$ cat src/rtl/decode_ctrl_pipe.sv
// ID-stage decoder and EX control register: load-use interlock, redirect flush,
// and multi-cycle EX hold for RV32M operations.
module decode_ctrl_pipe #(
    parameter bit          ENABLE_M   = 1'b0,
    parameter int unsigned MUL_CYCLES = 3,
    parameter int unsigned DIV_CYCLES = 8
) (
    input  logic        clk,
    input  logic        rst_n,
    input  logic        id_valid,
    input  logic [31:0] id_instr,
    input  logic        ex_redirect,
    output logic        ex_valid,
    output logic [17:0] ex_ctrl,
    output logic [4:0]  ex_rd,
    output logic        id_stall,
    output logic        id_flush,
    output logic        illegal,
    output logic        md_busy
);

    localparam int unsigned CNT_W = 4;
    localparam int unsigned REG_W = 5;

    localparam logic [CNT_W-1:0] MUL_N = CNT_W'(MUL_CYCLES);
    localparam logic [CNT_W-1:0] DIV_N = CNT_W'(DIV_CYCLES);

    localparam logic [6:0] OP_LOAD   = 7'b0000011;
    localparam logic [6:0] OP_STORE  = 7'b0100011;
    localparam logic [6:0] OP_IMM    = 7'b0010011;
    localparam logic [6:0] OP_BRANCH = 7'b1100011;
    localparam logic [6:0] OP_JAL    = 7'b1101111;
    localparam logic [6:0] OP_LUI    = 7'b0110111;
    localparam logic [6:0] OP_REG    = 7'b0110011;
    localparam logic [6:0] OP_AUIPC  = 7'b0010111;
    localparam logic [6:0] OP_JALR   = 7'b1100111;

    localparam logic [6:0] F7_BASE = 7'b0000000;
    localparam logic [6:0] F7_ALT  = 7'b0100000;
    localparam logic [6:0] F7_MD   = 7'b0000001;

    typedef enum logic {RUN, MD_WAIT} state_e;

    typedef struct packed {
        logic [1:0] pc_src;
        logic       reg_write;
        logic       alu_src_b;
        logic [3:0] alu_op;
        logic [1:0] mem_to_reg;
        logic       mem_write;
        logic       mem_read;
        logic       branch;
        logic       b_type;
        logic       auipc;
        logic       jump;
        logic       md;
        logic       rsvd;
    } ctrl_t;

    logic [6:0]       opcode;
    logic [REG_W-1:0] rd;
    logic [2:0]       funct3;
    logic [REG_W-1:0] rs1;
    logic [REG_W-1:0] rs2;
    logic [6:0]       funct7;

    assign opcode = id_instr[6:0];
    assign rd     = id_instr[11:7];
    assign funct3 = id_instr[14:12];
    assign rs1    = id_instr[19:15];
    assign rs2    = id_instr[24:20];
    assign funct7 = id_instr[31:25];

    ctrl_t dec_ctrl;
    logic  dec_legal;

    // Instruction decode; mem_to_reg: 00 ALU, 01 immediate, 10 pc+4, 11 load data.
    always_comb begin
        dec_ctrl  = '0;
        dec_legal = 1'b1;
        case (opcode)
            OP_LOAD: begin
                dec_ctrl.reg_write  = 1'b1;
                dec_ctrl.alu_src_b  = 1'b1;
                dec_ctrl.mem_to_reg = 2'b11;
                dec_ctrl.mem_read   = 1'b1;
            end
            OP_STORE: begin
                dec_ctrl.alu_src_b = 1'b1;
                dec_ctrl.mem_write = 1'b1;
            end
            OP_IMM: begin
                dec_ctrl.reg_write = 1'b1;
                dec_ctrl.alu_src_b = 1'b1;
                dec_ctrl.alu_op    = {(funct3 == 3'b101) && funct7[5], funct3};
            end
            OP_BRANCH: begin
                dec_ctrl.branch = 1'b1;
                dec_ctrl.b_type = ~funct3[0];
                dec_ctrl.alu_op = 4'b0100;
            end
            OP_JAL: begin
                dec_ctrl.pc_src     = 2'b10;
                dec_ctrl.reg_write  = 1'b1;
                dec_ctrl.mem_to_reg = 2'b10;
                dec_ctrl.jump       = 1'b1;
            end
            OP_LUI: begin
                dec_ctrl.reg_write  = 1'b1;
                dec_ctrl.mem_to_reg = 2'b01;
            end
            OP_REG: begin
                if ((funct7 == F7_BASE) || (funct7 == F7_ALT)) begin
                    dec_ctrl.reg_write = 1'b1;
                    dec_ctrl.alu_op    = {funct7[5], funct3};
                end else if (ENABLE_M && (funct7 == F7_MD)) begin
                    dec_ctrl.reg_write = 1'b1;
                    dec_ctrl.md        = 1'b1;
                    dec_ctrl.alu_op    = {1'b0, funct3};
                end else begin
                    dec_legal = 1'b0;
                end
            end
            OP_AUIPC: begin
                dec_ctrl.reg_write = 1'b1;
                dec_ctrl.alu_src_b = 1'b1;
                dec_ctrl.auipc     = 1'b1;
            end
            OP_JALR: begin
                dec_ctrl.pc_src     = 2'b01;
                dec_ctrl.reg_write  = 1'b1;
                dec_ctrl.alu_src_b  = 1'b1;
                dec_ctrl.mem_to_reg = 2'b10;
                dec_ctrl.jump       = 1'b1;
            end
            default: dec_legal = 1'b0;
        endcase
    end

    logic rs1_used;
    logic rs2_used;

    // Source-register usage by opcode, independent of instruction legality.
    always_comb begin
        rs1_used = 1'b0;
        rs2_used = 1'b0;
        case (opcode)
            OP_LOAD, OP_IMM, OP_JALR: rs1_used = 1'b1;
            OP_STORE, OP_BRANCH, OP_REG: begin
                rs1_used = 1'b1;
                rs2_used = 1'b1;
            end
            default: ;
        endcase
    end

    state_e           state_q, state_d;
    logic [CNT_W-1:0] md_cnt_q, md_cnt_d;
    logic [CNT_W-1:0] md_n;
    logic             ex_valid_q, ex_valid_d;
    ctrl_t            ex_ctrl_q, ex_ctrl_d;
    logic [REG_W-1:0] ex_rd_q, ex_rd_d;
    logic             illegal_q, illegal_d;
    logic             md_busy_q, md_busy_d;
    logic             hazard;

    assign hazard = ex_valid_q && ex_ctrl_q.mem_read && (ex_rd_q != '0) && id_valid &&
                    ((rs1_used && (rs1 == ex_rd_q)) || (rs2_used && (rs2 == ex_rd_q)));

    // Next state: RUN prioritises redirect, then interlock, then issue.
    always_comb begin
        state_d    = state_q;
        md_cnt_d   = md_cnt_q;
        md_n       = '0;
        ex_valid_d = ex_valid_q;
        ex_ctrl_d  = ex_ctrl_q;
        ex_rd_d    = ex_rd_q;
        illegal_d  = 1'b0;
        id_stall   = 1'b0;
        id_flush   = 1'b0;
        case (state_q)
            RUN: begin
                ex_valid_d = 1'b0;
                ex_ctrl_d  = '0;
                ex_rd_d    = '0;
                if (ex_redirect) begin
                    id_flush = 1'b1;
                end else if (hazard) begin
                    id_stall = 1'b1;
                end else if (id_valid) begin
                    if (dec_legal) begin
                        ex_valid_d = 1'b1;
                        ex_ctrl_d  = dec_ctrl;
                        ex_rd_d    = rd;
                        if (dec_ctrl.md) begin
                            md_n = funct3[2] ? DIV_N : MUL_N;
                            if (md_n > CNT_W'(1)) begin
                                state_d  = MD_WAIT;
                                md_cnt_d = md_n - CNT_W'(1);
                            end
                        end
                    end else begin
                        illegal_d = 1'b1;
                    end
                end
            end
            MD_WAIT: begin
                // EX holds the M op; redirects cannot occur behind it.
                id_stall = 1'b1;
                md_cnt_d = md_cnt_q - CNT_W'(1);
                if (md_cnt_q == CNT_W'(1)) begin
                    state_d = RUN;
                end
            end
            default: state_d = RUN;
        endcase
        md_busy_d = (state_d == MD_WAIT);
    end

    always_ff @(posedge clk or negedge rst_n) begin
        if (!rst_n) begin
            state_q    <= RUN;
            md_cnt_q   <= '0;
            ex_valid_q <= 1'b0;
            ex_ctrl_q  <= '0;
            ex_rd_q    <= '0;
            illegal_q  <= 1'b0;
            md_busy_q  <= 1'b0;
        end else begin
            state_q    <= state_d;
            md_cnt_q   <= md_cnt_d;
            ex_valid_q <= ex_valid_d;
            ex_ctrl_q  <= ex_ctrl_d;
            ex_rd_q    <= ex_rd_d;
            illegal_q  <= illegal_d;
            md_busy_q  <= md_busy_d;
        end
    end

    assign ex_valid = ex_valid_q;
    assign ex_ctrl  = ex_ctrl_q;
    assign ex_rd    = ex_rd_q;
    assign illegal  = illegal_q;
    assign md_busy  = md_busy_q;

endmodule

$ cat config.mk
export PLATFORM = asap7
export DESIGN_NAME = decode_ctrl_pipe
export DESIGN_NICKNAME = d
export VERILOG_FILES = /design/src/rtl/decode_ctrl_pipe.sv
export SDC_FILE = /design/constraint.sdc
export NUM_CORES = 1
export LEC_CHECK = 0
export ABC_AREA = 1
export BUFFER_PORTS_ARGS = -buffer_cell BUFx2_ASAP7_75t_R
export CAP_MARGIN = 30
export CORE_AREA = 1 1 11 11.2
export CORNER = WC
export CTS_BUF_LIST = BUFx8_ASAP7_75t_R
export DETAILED_ROUTE_END_ITERATION = 10
export DIE_AREA = 0 0 12 12.2
export PLACE_DENSITY = 0.51
export SYNTH_ARGS = -nofsm -noshare
export SYNTH_HDL_FRONTEND = slang
export SYNTH_SLANG_ARGS = --single-unit
$ cat constraint.sdc
# times in ps, capacitances in fF
create_clock -name clk -period 510 [get_ports clk]
set_clock_uncertainty 10 [all_clocks]
set_input_delay 153 -clock clk [delete_from_list [all_inputs] [get_ports clk]]
set_output_delay 153 -clock clk [all_outputs]
set_load 1 [all_outputs]
# Word-level counts from Yosys, hierarchy flattened
# Index checks and enable logic that the tools add are counted.
classes:
  mux: 40
  reduce_logical: 17
  n_eq_ne: 14
  bitwise_logic: 2
  n_addsub: 1
op_table:
  columns: ["cell", "n"]
  rows:
  - ["$mux W18", 4]
  - ["$eq A7 B6 Y1 const B", 4]
  - ["$mux W1", 22]
  - ["$eq A7 B7 Y1 const B", 3]
  - ["$mux W5", 4]
  - ["$eq A7 B5 Y1 const B", 2]
  - ["$pmux W4 S3", 1]
  - ["$reduce_or A6 Y1", 2]
  - ["$eq A5 B5 Y1", 2]
  - ["$mux W4", 2]
  - ["$pmux W1 S2", 4]
  - ["$reduce_or A8 Y1", 1]
  - ["$eq A7 B2 Y1 const B", 1]
  - ["$logic_and A1 B1 Y1", 7]
  - ["$logic_not A7 Y1", 1]
  - ["$pmux W2 S3", 1]
  - ["$reduce_bool A5 Y1", 1]
  - ["$reduce_or A5 Y1", 1]
  - ["$eq A4 B1 Y1 const B", 1]
  - ["$pmux W2 S2", 1]
  - ["$sub A4 B1 Y4 const B", 1]
  - ["$eq A3 B3 Y1 const B", 1]
  - ["$reduce_or A3 Y1", 1]
  - ["$logic_or A1 B1 Y1", 2]
  - ["3 further kinds", 4]
word_totals:
  in_bits: 36
  elab_cells: 92
  reg_bits: 30

# Depth between registers and ports, before layout
# Gate-level depths: netlist of the first run.
logic_depth:
  ltp_word: 9
  mapped_depth: 11
  ltp_nobuf: 10

# Worst setup path before layout of the first run
# Ideal clock, no wire load.
synth_path:
  path_type: "input to output"
  start: "in id_instr[4]"
  end: "out id_stall"
  path_buffers: 1
  required_ps: 347.0
  t_arrival_ps: 378.1
  cell_stages: 8
  slack_ps: -31.1
  cell_sequence: "BUFx6f NOR3x1 NAND2x1 NAND2x1 NOR2x1 AOI21x1 AOI21x1 NOR2x1"
synth_between:
  elab_chain_len: 9
synth_rtl:
  columns: ["element", "line_no", "rtl"]
  rows:
  - ["from (decl)", "11", "input logic [31:0] id_instr,"]
  - ["$eq A7 B6 Y1, or another cell as far along", "147", "case (opcode)"]
  - ["$reduce_or A6 Y1 (no line) / $reduce_or A3 Y1 (equally long branches)", null, null]
  - ["$mux W1", "147", null]
  - ["$logic_and A1 B1 Y1", "168", "((rs1_used && (rs1 == ex_rd_q)) || (rs2_used && (rs2 == ex_rd_q)));"]
  - ["$logic_or A1 B1 Y1 (*)", "168", null]
  - ["$logic_and A1 B1 Y1 (*)", "167", "assign hazard = ex_valid_q && ex_ctrl_q.mem_read && (ex_rd_q != '0) && id_valid &&"]
  - ["$mux W1 (*)", "188", "end else if (hazard) begin"]
  - ["$mux W1 (*)", "186", "if (ex_redirect) begin"]
  - ["$pmux W1 S2 (*)", "181", "case (state_q)"]
  - ["to (decl)", "16", "output logic id_stall,"]
# Every way passes the cells marked *; elsewhere a longest branch is shown, timed or not.

# Worst setup path after layout of the first run
layout_path:
  start: "in id_instr[0]"
  end: "out id_stall"
# Same word-level chain as after synthesis.

==> results.md, run 1 <==
* Via density at 4.98
* Setup WS pre-CTS at -102 ps
* Synth area leaders: DFFASRHQNx1 (36%), NAND2x1 (11%), OAI21x1 (10%)
* Htree depth at 1
* Post-synthesis adder-cell area fraction at 0
* CP max FO at 5
* Hold Path Stages at 1
* CTS buffer count at 3
* Largest net degree at the start of global routing at 29
* CP arrival at 402 ps
* Hold Crit Class: reg2reg
* Crit end category: output port
* GP Congestion at 0.523
* Reg2reg path depth at 7
* Clock sink total at 28
* Highest clock rate at 1770 MHz
* CP required at 347 ps
* Clock root cell: BUFx8
* Layout area overhead at 41.5%
* Syn avg cell area at 0.129 µm²
* Synth Flop Type: DFFASRHQNx1
* Setup_tns at -55.2 ps
* Final Hold Viols at 0
* Port buffer count at 61
* Xor/xnor share of the synthesized area at 0.0658
* Simple-gate portion of the synthesized area at 0.339
* Top-count cell post-synth: INVx1
* Final setup violation count at 1
* Area leader, netlist: DFFASRHQNx1
* Via count at 2146
* Core Area at 99.3 µm²
* Final min period at 565 ps
* Die W at 12 µm
* Leak at 500 nW
* Smallest setup slack after layout at -55.2 ps
* Maximum VDD drop at 0.000833 V
* Die area at 146 µm²
* Chip height at 12.2 µm
* Slew @ Worst Pin at 197 ps
* Vias in the first global route at 2147
* Synth Instances at 227
* Tot GR Track Use at 0.0520
* Final slew viol count at 0
* Status: finished, violations left
* Max-cap viol count at 0
* Synth async-reset ratio at 1.00
* Post-synth top cells: INVx1 (41), NAND2x1 (38), DFFASRHQNx1 (28)
* Final Cell Area at 41.4 µm²
* Area after DPL at 39.5 µm²
* Row count at 37
* Tcrit/Tclk final at 1.11
* Placed cell count at 421
* DRC viols at 0
* YS warnings at 1
* Routed WL at 592 µm
* Share of the yosys chip area belonging to registers at 0.363
* WL per Instance at 1.37 µm
* Post-synthesis compound-gate area fraction at 0.129
* Pwr Density at 1950 mW/mm²
* WS Path Type: in2out
* Library cells used by synthesis at 27
* DRT iter0 DRCs at 36
* Largest family of logic cells by synthesized area: simple AND/OR/NAND/NOR gates
* Cell Count, Final, Fillers Out at 431
* Max_slew headroom at 0.386
* Multi-input logic area at 16.1 µm²
* CP startpoint kind: input port
* Initial Util at 0.295
* Reg area at 10.6 µm²
* Nets at 394
* Drt pass-1 iters at 2
* Global-route wire length before repair at 990 µm
* Clock buffer depth at 2
* Share of layout cells above drive strength 1 at 0.448
* DP HPWL at 496 µm
* Clock Latency Late Sink at 67 ps
* Ant diodes at 0
* Final ANT Viol Nets at 0
* Failing checks: negative setup slack
* RSZ-0062 raised after global routing: true
* # IOs at 64
* Post-Syn Area at 29.2 µm²
* Flops & latches, synth at 28
* Post-synth top area share at 0.363
* CTS tree: done
* Fill cells at 554
* Clk pin slew, worst setup/hold paths at 29 ps
* Total grt overflow at 0
timing repair:
action / CTS / global route
hold buffers: 0 / 0
setup endpoints to repair: 1 / 1
resized for setup: 28 / 0
setup buffers: 6 / 0
pin swaps: 16 / 1
state kept, by name, summed over array words and instances, names as in the netlist:
register / flops
ex_ctrl: 16
ex_rd: 5
ex_valid: 1
illegal: 1
md_busy: 1
md_cnt_q: 4
layout make-up:
cell class / instances / area share
inverter: 47 / 0.0546
timing repair buffer: 105 / 0.201
sequential: 28 / 0.257
tie: 30 / 0.0317
clock buffer: 3 / 0.0127
tap: 74 / 0.0521
multi-input combinational: 143 / 0.389
clock inverter: 1 / 0.00176
critical path: stages:
cell,delay [ps]
BUFx12f,20
AND2x4,31
NAND2x2,35
NOR2x1,36
OAI21x1,25
OAI21x1,21
AOI21x1,29
NOR2x1,21
BUFx3,29
power breakdown:
part           internal, W  leakage (nW)  switching, W  total (W)
logic           0.00000925           439    0.00000998  0.0000197
clock network    0.0000164          11.0     0.0000165  0.0000329
registers        0.0000279          50.5   0.000000137  0.0000281
total            0.0000536           500     0.0000266  0.0000807
cell usage in the layout, fill, tap and decap left out, drive strengths merged, types with 4 or more instances in the layout:
master | netlist | routed
BUF | 7 | 108
INV | 47 | 48
NAND2 | 43 | 43
DFFASRHQN | 28 | 28
TIEHI | 1 | 28
NOR2 | 28 | 28
OAI21 | 25 | 25
AND2 | 9 | 9
OR3 | 6 | 6
XOR2 | 6 | 6
XNOR2 | 6 | 6
AOI21 | 4 | 4
NAND3 | 4 | 4
final timing paths:
check / start / end / slack [ps]
max in group asynchronous: rst_n / md_cnt_q[2]$_DFFE_PN0P_ / 340
min in group asynchronous: rst_n / md_cnt_q[3]$_DFFE_PN0P_ / 109
setup / recovery: id_instr[0] / id_stall / -55
hold / removal: ex_ctrl[5]$_DFFE_PN0N_ / ex_ctrl[5]$_DFFE_PN0N_ / 76
hold reg to reg: ex_ctrl[5]$_DFFE_PN0N_ / ex_ctrl[5]$_DFFE_PN0N_ / 76
setup reg to reg: ex_rd[3]$_DFFE_PN0N_ / ex_valid$_DFFE_PN0N_ / 57
logic make-up after synthesis:
kind of cell	Yosys count
compound gates	33
xor+xnor	12
buf+inv	54
flops	28
other cells	2
simple gates	98
metrics by stage:
stage          hold WS (ps)   util  total power, W
2_1_floorplan          70.0      -       0.0000389
3_3_place_gp           74.0  0.398       0.0000468
3_5_place_dp           76.0  0.398       0.0000469
4_1_cts                75.7  0.417       0.0000813
5_1_grt                82.4  0.417       0.0000837
6_report               75.6  0.417       0.0000807
metal layers:
layer,up-vias,global-route usage,share of wire,wire length [µm]
M1,906,-,-,-
M2,1119,0.118,0.40,237
M3,91,0.102,0.47,279
M4,30,0.0158,0.079,47
M5,0,0.0183,0.047,28
M6,0,0,0,0
M7,-,0,0,0
No activity file was read; power rests on OpenSTA's default activity.
==> run 2, diff against run 1 <==
- CORE_AREA: 1 1 11 11.2 -> 1 1 8.8 9
- DIE_AREA: 0 0 12 12.2 -> 0 0 9.8 10
- PLACE_DENSITY: 0.51 -> 0.77
==> run 2 against run 1 <==
  * The run still ends with negative setup slack unresolved
  * Maximum frequency is 0.51% lower
  * Clock power is 2% lower
  * Utilization grew 26 points
  * First-iteration DRC count shrank 39%
  * Non-clock buffer count fell by 1
  * Flip-flop and latch count did not move
  * Combinational power about the same
  * Register-to-register slack better by 9 ps
  * Final cell count shrank 3.7%
  * Sequential share of layout area is 0.26 points higher
  * Setup slack lost 2.9 ps
  * Global-route usage up 2.3 points
  * Critical path type unchanged
==> results.md, run 2 (synthesized netlist as in run 1, its figures left out) <==
* Status: finished, violations left
* Failing checks: negative setup slack
* Hold Path End: ex_ctrl[5]$_DFFE_PN0N_
* Smallest setup slack after layout at -58.1 ps (-2.88 ps)
* Hold Path Stages at 1 (unchanged)
* Maximum VDD drop at 0.00103 V (+23%)
* # IOs at 64 (unchanged)
* Most common cell after layout, fill and taps aside: BUFx2
* Total grt overflow at 0 (unchanged)
* Max_slew headroom at 0.401 (+0.0153)
* Row count at 29 (-22%)
* Buf/Inv on CP at 3 (+1)
* Via count at 2176 (+1.4%)
* DP HPWL at 458 µm (-7.7%)
* CP max stage delay at 60 ps (+24 ps)
* Slew @ Worst Pin at 192 ps (-4.89 ps)
* Clock root cell: BUFx8
* Critical path startpoint: id_instr[5]
* Layout area overhead at 40.0%
* Die area at 98.0 µm² (-33%)
* Port buffer count at 61 (unchanged)
* Cell Count, Final, Fillers Out at 415 (-3.7%)
* Cell chain of the critical path: BUFx3, INVx3, NOR2x2, AND4x2, NOR2x1, AOI21x1, AOI21x1, NOR2x1, BUFx3
* Routed WL at 567 µm (-4.2%)
* Clock Latency Late Sink at 68 ps (about the same)
* Clock sink total at 28 (unchanged)
* Number of flip-flops in the largest register at 16 (unchanged)
* Largest net degree at the start of global routing at 29 (unchanged)
* Commonest non-fill, non-tap cells in the layout: BUFx2 (93), INVx1 (40), NAND2x1 (35), DFFASRHQNx1 (28), TIEHIx1 (28)
* Final min period at 568 ps (+2.88 ps)
* Final Hold Viols at 0 (unchanged)
* CP required at 347 ps (about the same)
* Global-route wire length before repair at 955 µm (-3.5%)
* CP max FO at 3 (-2)
* CP startpoint kind: input port
* Crit end category: output port
* DRC viols at 0 (unchanged)
* Chip height at 10 µm (-18%)
* WL per Instance at 1.37 µm (-0.53%)
* Crit Reg-Reg Endpoint: ex_ctrl[4]$_DFFE_PN0N_
* Pwr Total at 0.0000798 W (-1.1%)
* Max-cap viol count at 0 (unchanged)
* HP Start: ex_ctrl[5]$_DFFE_PN0N_
* Tcrit/Tclk final at 1.11 (+0.00565)
* Highest clock rate at 1760 MHz (-0.51%)
* Via density at 5.24 (+5.3%)
* Hold Crit Class: reg2reg
* DRT iter0 DRCs at 22 (-39%)
* CTS buffer count at 3 (unchanged)
* Clk pin slew, worst setup/hold paths at 30 ps (about the same)
* WS Path Type: in2out
* Tot GR Track Use at 0.0747 (+0.0227)
* CTS tree: done
* Share of layout cells above drive strength 1 at 0.451 (+0.00280)
* Die W at 9.80 µm (-18%)
* Final setup violation count at 1 (unchanged)
* Core Area at 60.5 µm² (-39%)
* CP arrival at 405 ps (+3 ps)
* Clock buffer depth at 2 (unchanged)
* Hold buffers post-CTS at 0 (unchanged)
* Leak at 495 nW (-1.1%)
* Final ANT Viol Nets at 0 (unchanged)
* Final Util at 0.677 (+0.260)
* CP delay by family, top: simple AND/OR/NAND/NOR gates
* Flop2flop setup slack at 66 ps (+9 ps)
* Vias in the first global route at 2142 (-0.23%)
* Drt pass-1 iters at 3 (+1)
* Worst reg2reg path startpoint: ex_rd[1]$_DFFE_PN0N_
* Final slew viol count at 0 (unchanged)
* Ant diodes at 0 (unchanged)
* RSZ-0062 raised after global routing: true
* Initial Util at 0.484 (+0.189)
* GP Congestion at 0.522 (-0.11%)
* Slowest-stage cell, CP: AND4x2
* Htree depth at 1 (unchanged)
* Reg2reg path depth at 9 (+2)
* Placed cell count at 402 (-4.5%)
* Nets at 394 (unchanged)
* Pwr Density at 1950 mW/mm² (about the same)
run 2: worst max-delay path by stage:
stage,end,slack (ps),cells after the start
6_report,id_stall,-58,9
4_1_cts,id_stall,-54,9
3_5_place_dp,id_stall,-78,9
5_1_grt,id_stall,-67,9
2_1_floorplan,id_stall,-24,7
3_3_place_gp,id_stall,-72,9
run 2: area by class of cell:
class	count	area, µm²
Timing Repair Buffer	104	8.15
Tap cell	58	1.69
Inverter	47	2.20
Sequential cell	28	10.6
Multi-Input combinational cell	144	16.4
Fill cell	323	19.5
Clock buffer	3	0.525
Clock inverter	1	0.0729
Tie cell	30	1.31
run 2: routing by layer:
| metal | wire length, µm | up-vias | share of wire | GRT usage |
|---|---|---|---|---|
| M7 | 0 | - | 0 | 0 |
| M6 | 0 | 0 | 0 | 0 |
| M5 | 22 | 0 | 0.039 | 0.0227 |
| M4 | 49 | 30 | 0.086 | 0.0214 |
| M3 | 278 | 107 | 0.49 | 0.159 |
| M2 | 217 | 1133 | 0.38 | 0.158 |
| M1 | - | 906 | - | - |
run 2: stage by stage:
stage	hold slack [ps]	worst slack (ps)	setup TNS (ps)	instance area, µm²
floorplan	70.0	-24.0	-24.0	30.9
finish	73.5	-58.1	-58.1	41.0
global route	76.5	-66.8	-125	41.0
detailed placement	74.3	-77.6	-1053	38.8
global placement	73.7	-72.3	-970	38.8
CTS	74.1	-54.4	-54.4	40.5
run 2: repair_timing:
item,in CTS,in global routing
gates cloned,0,1
endpoints found under the hold margin,0,0
endpoints found under the setup margin,1,14
resized for setup,22,2
setup buffers,6,2
pin swaps,20,6
run 2: report_power, final:
part           internal, W  leakage (nW)  total [W]  switching [W]
logic           0.00000911           433  0.0000196      0.0000100
clock network    0.0000164          11.0  0.0000321      0.0000157
registers        0.0000279          50.5  0.0000281    0.000000142
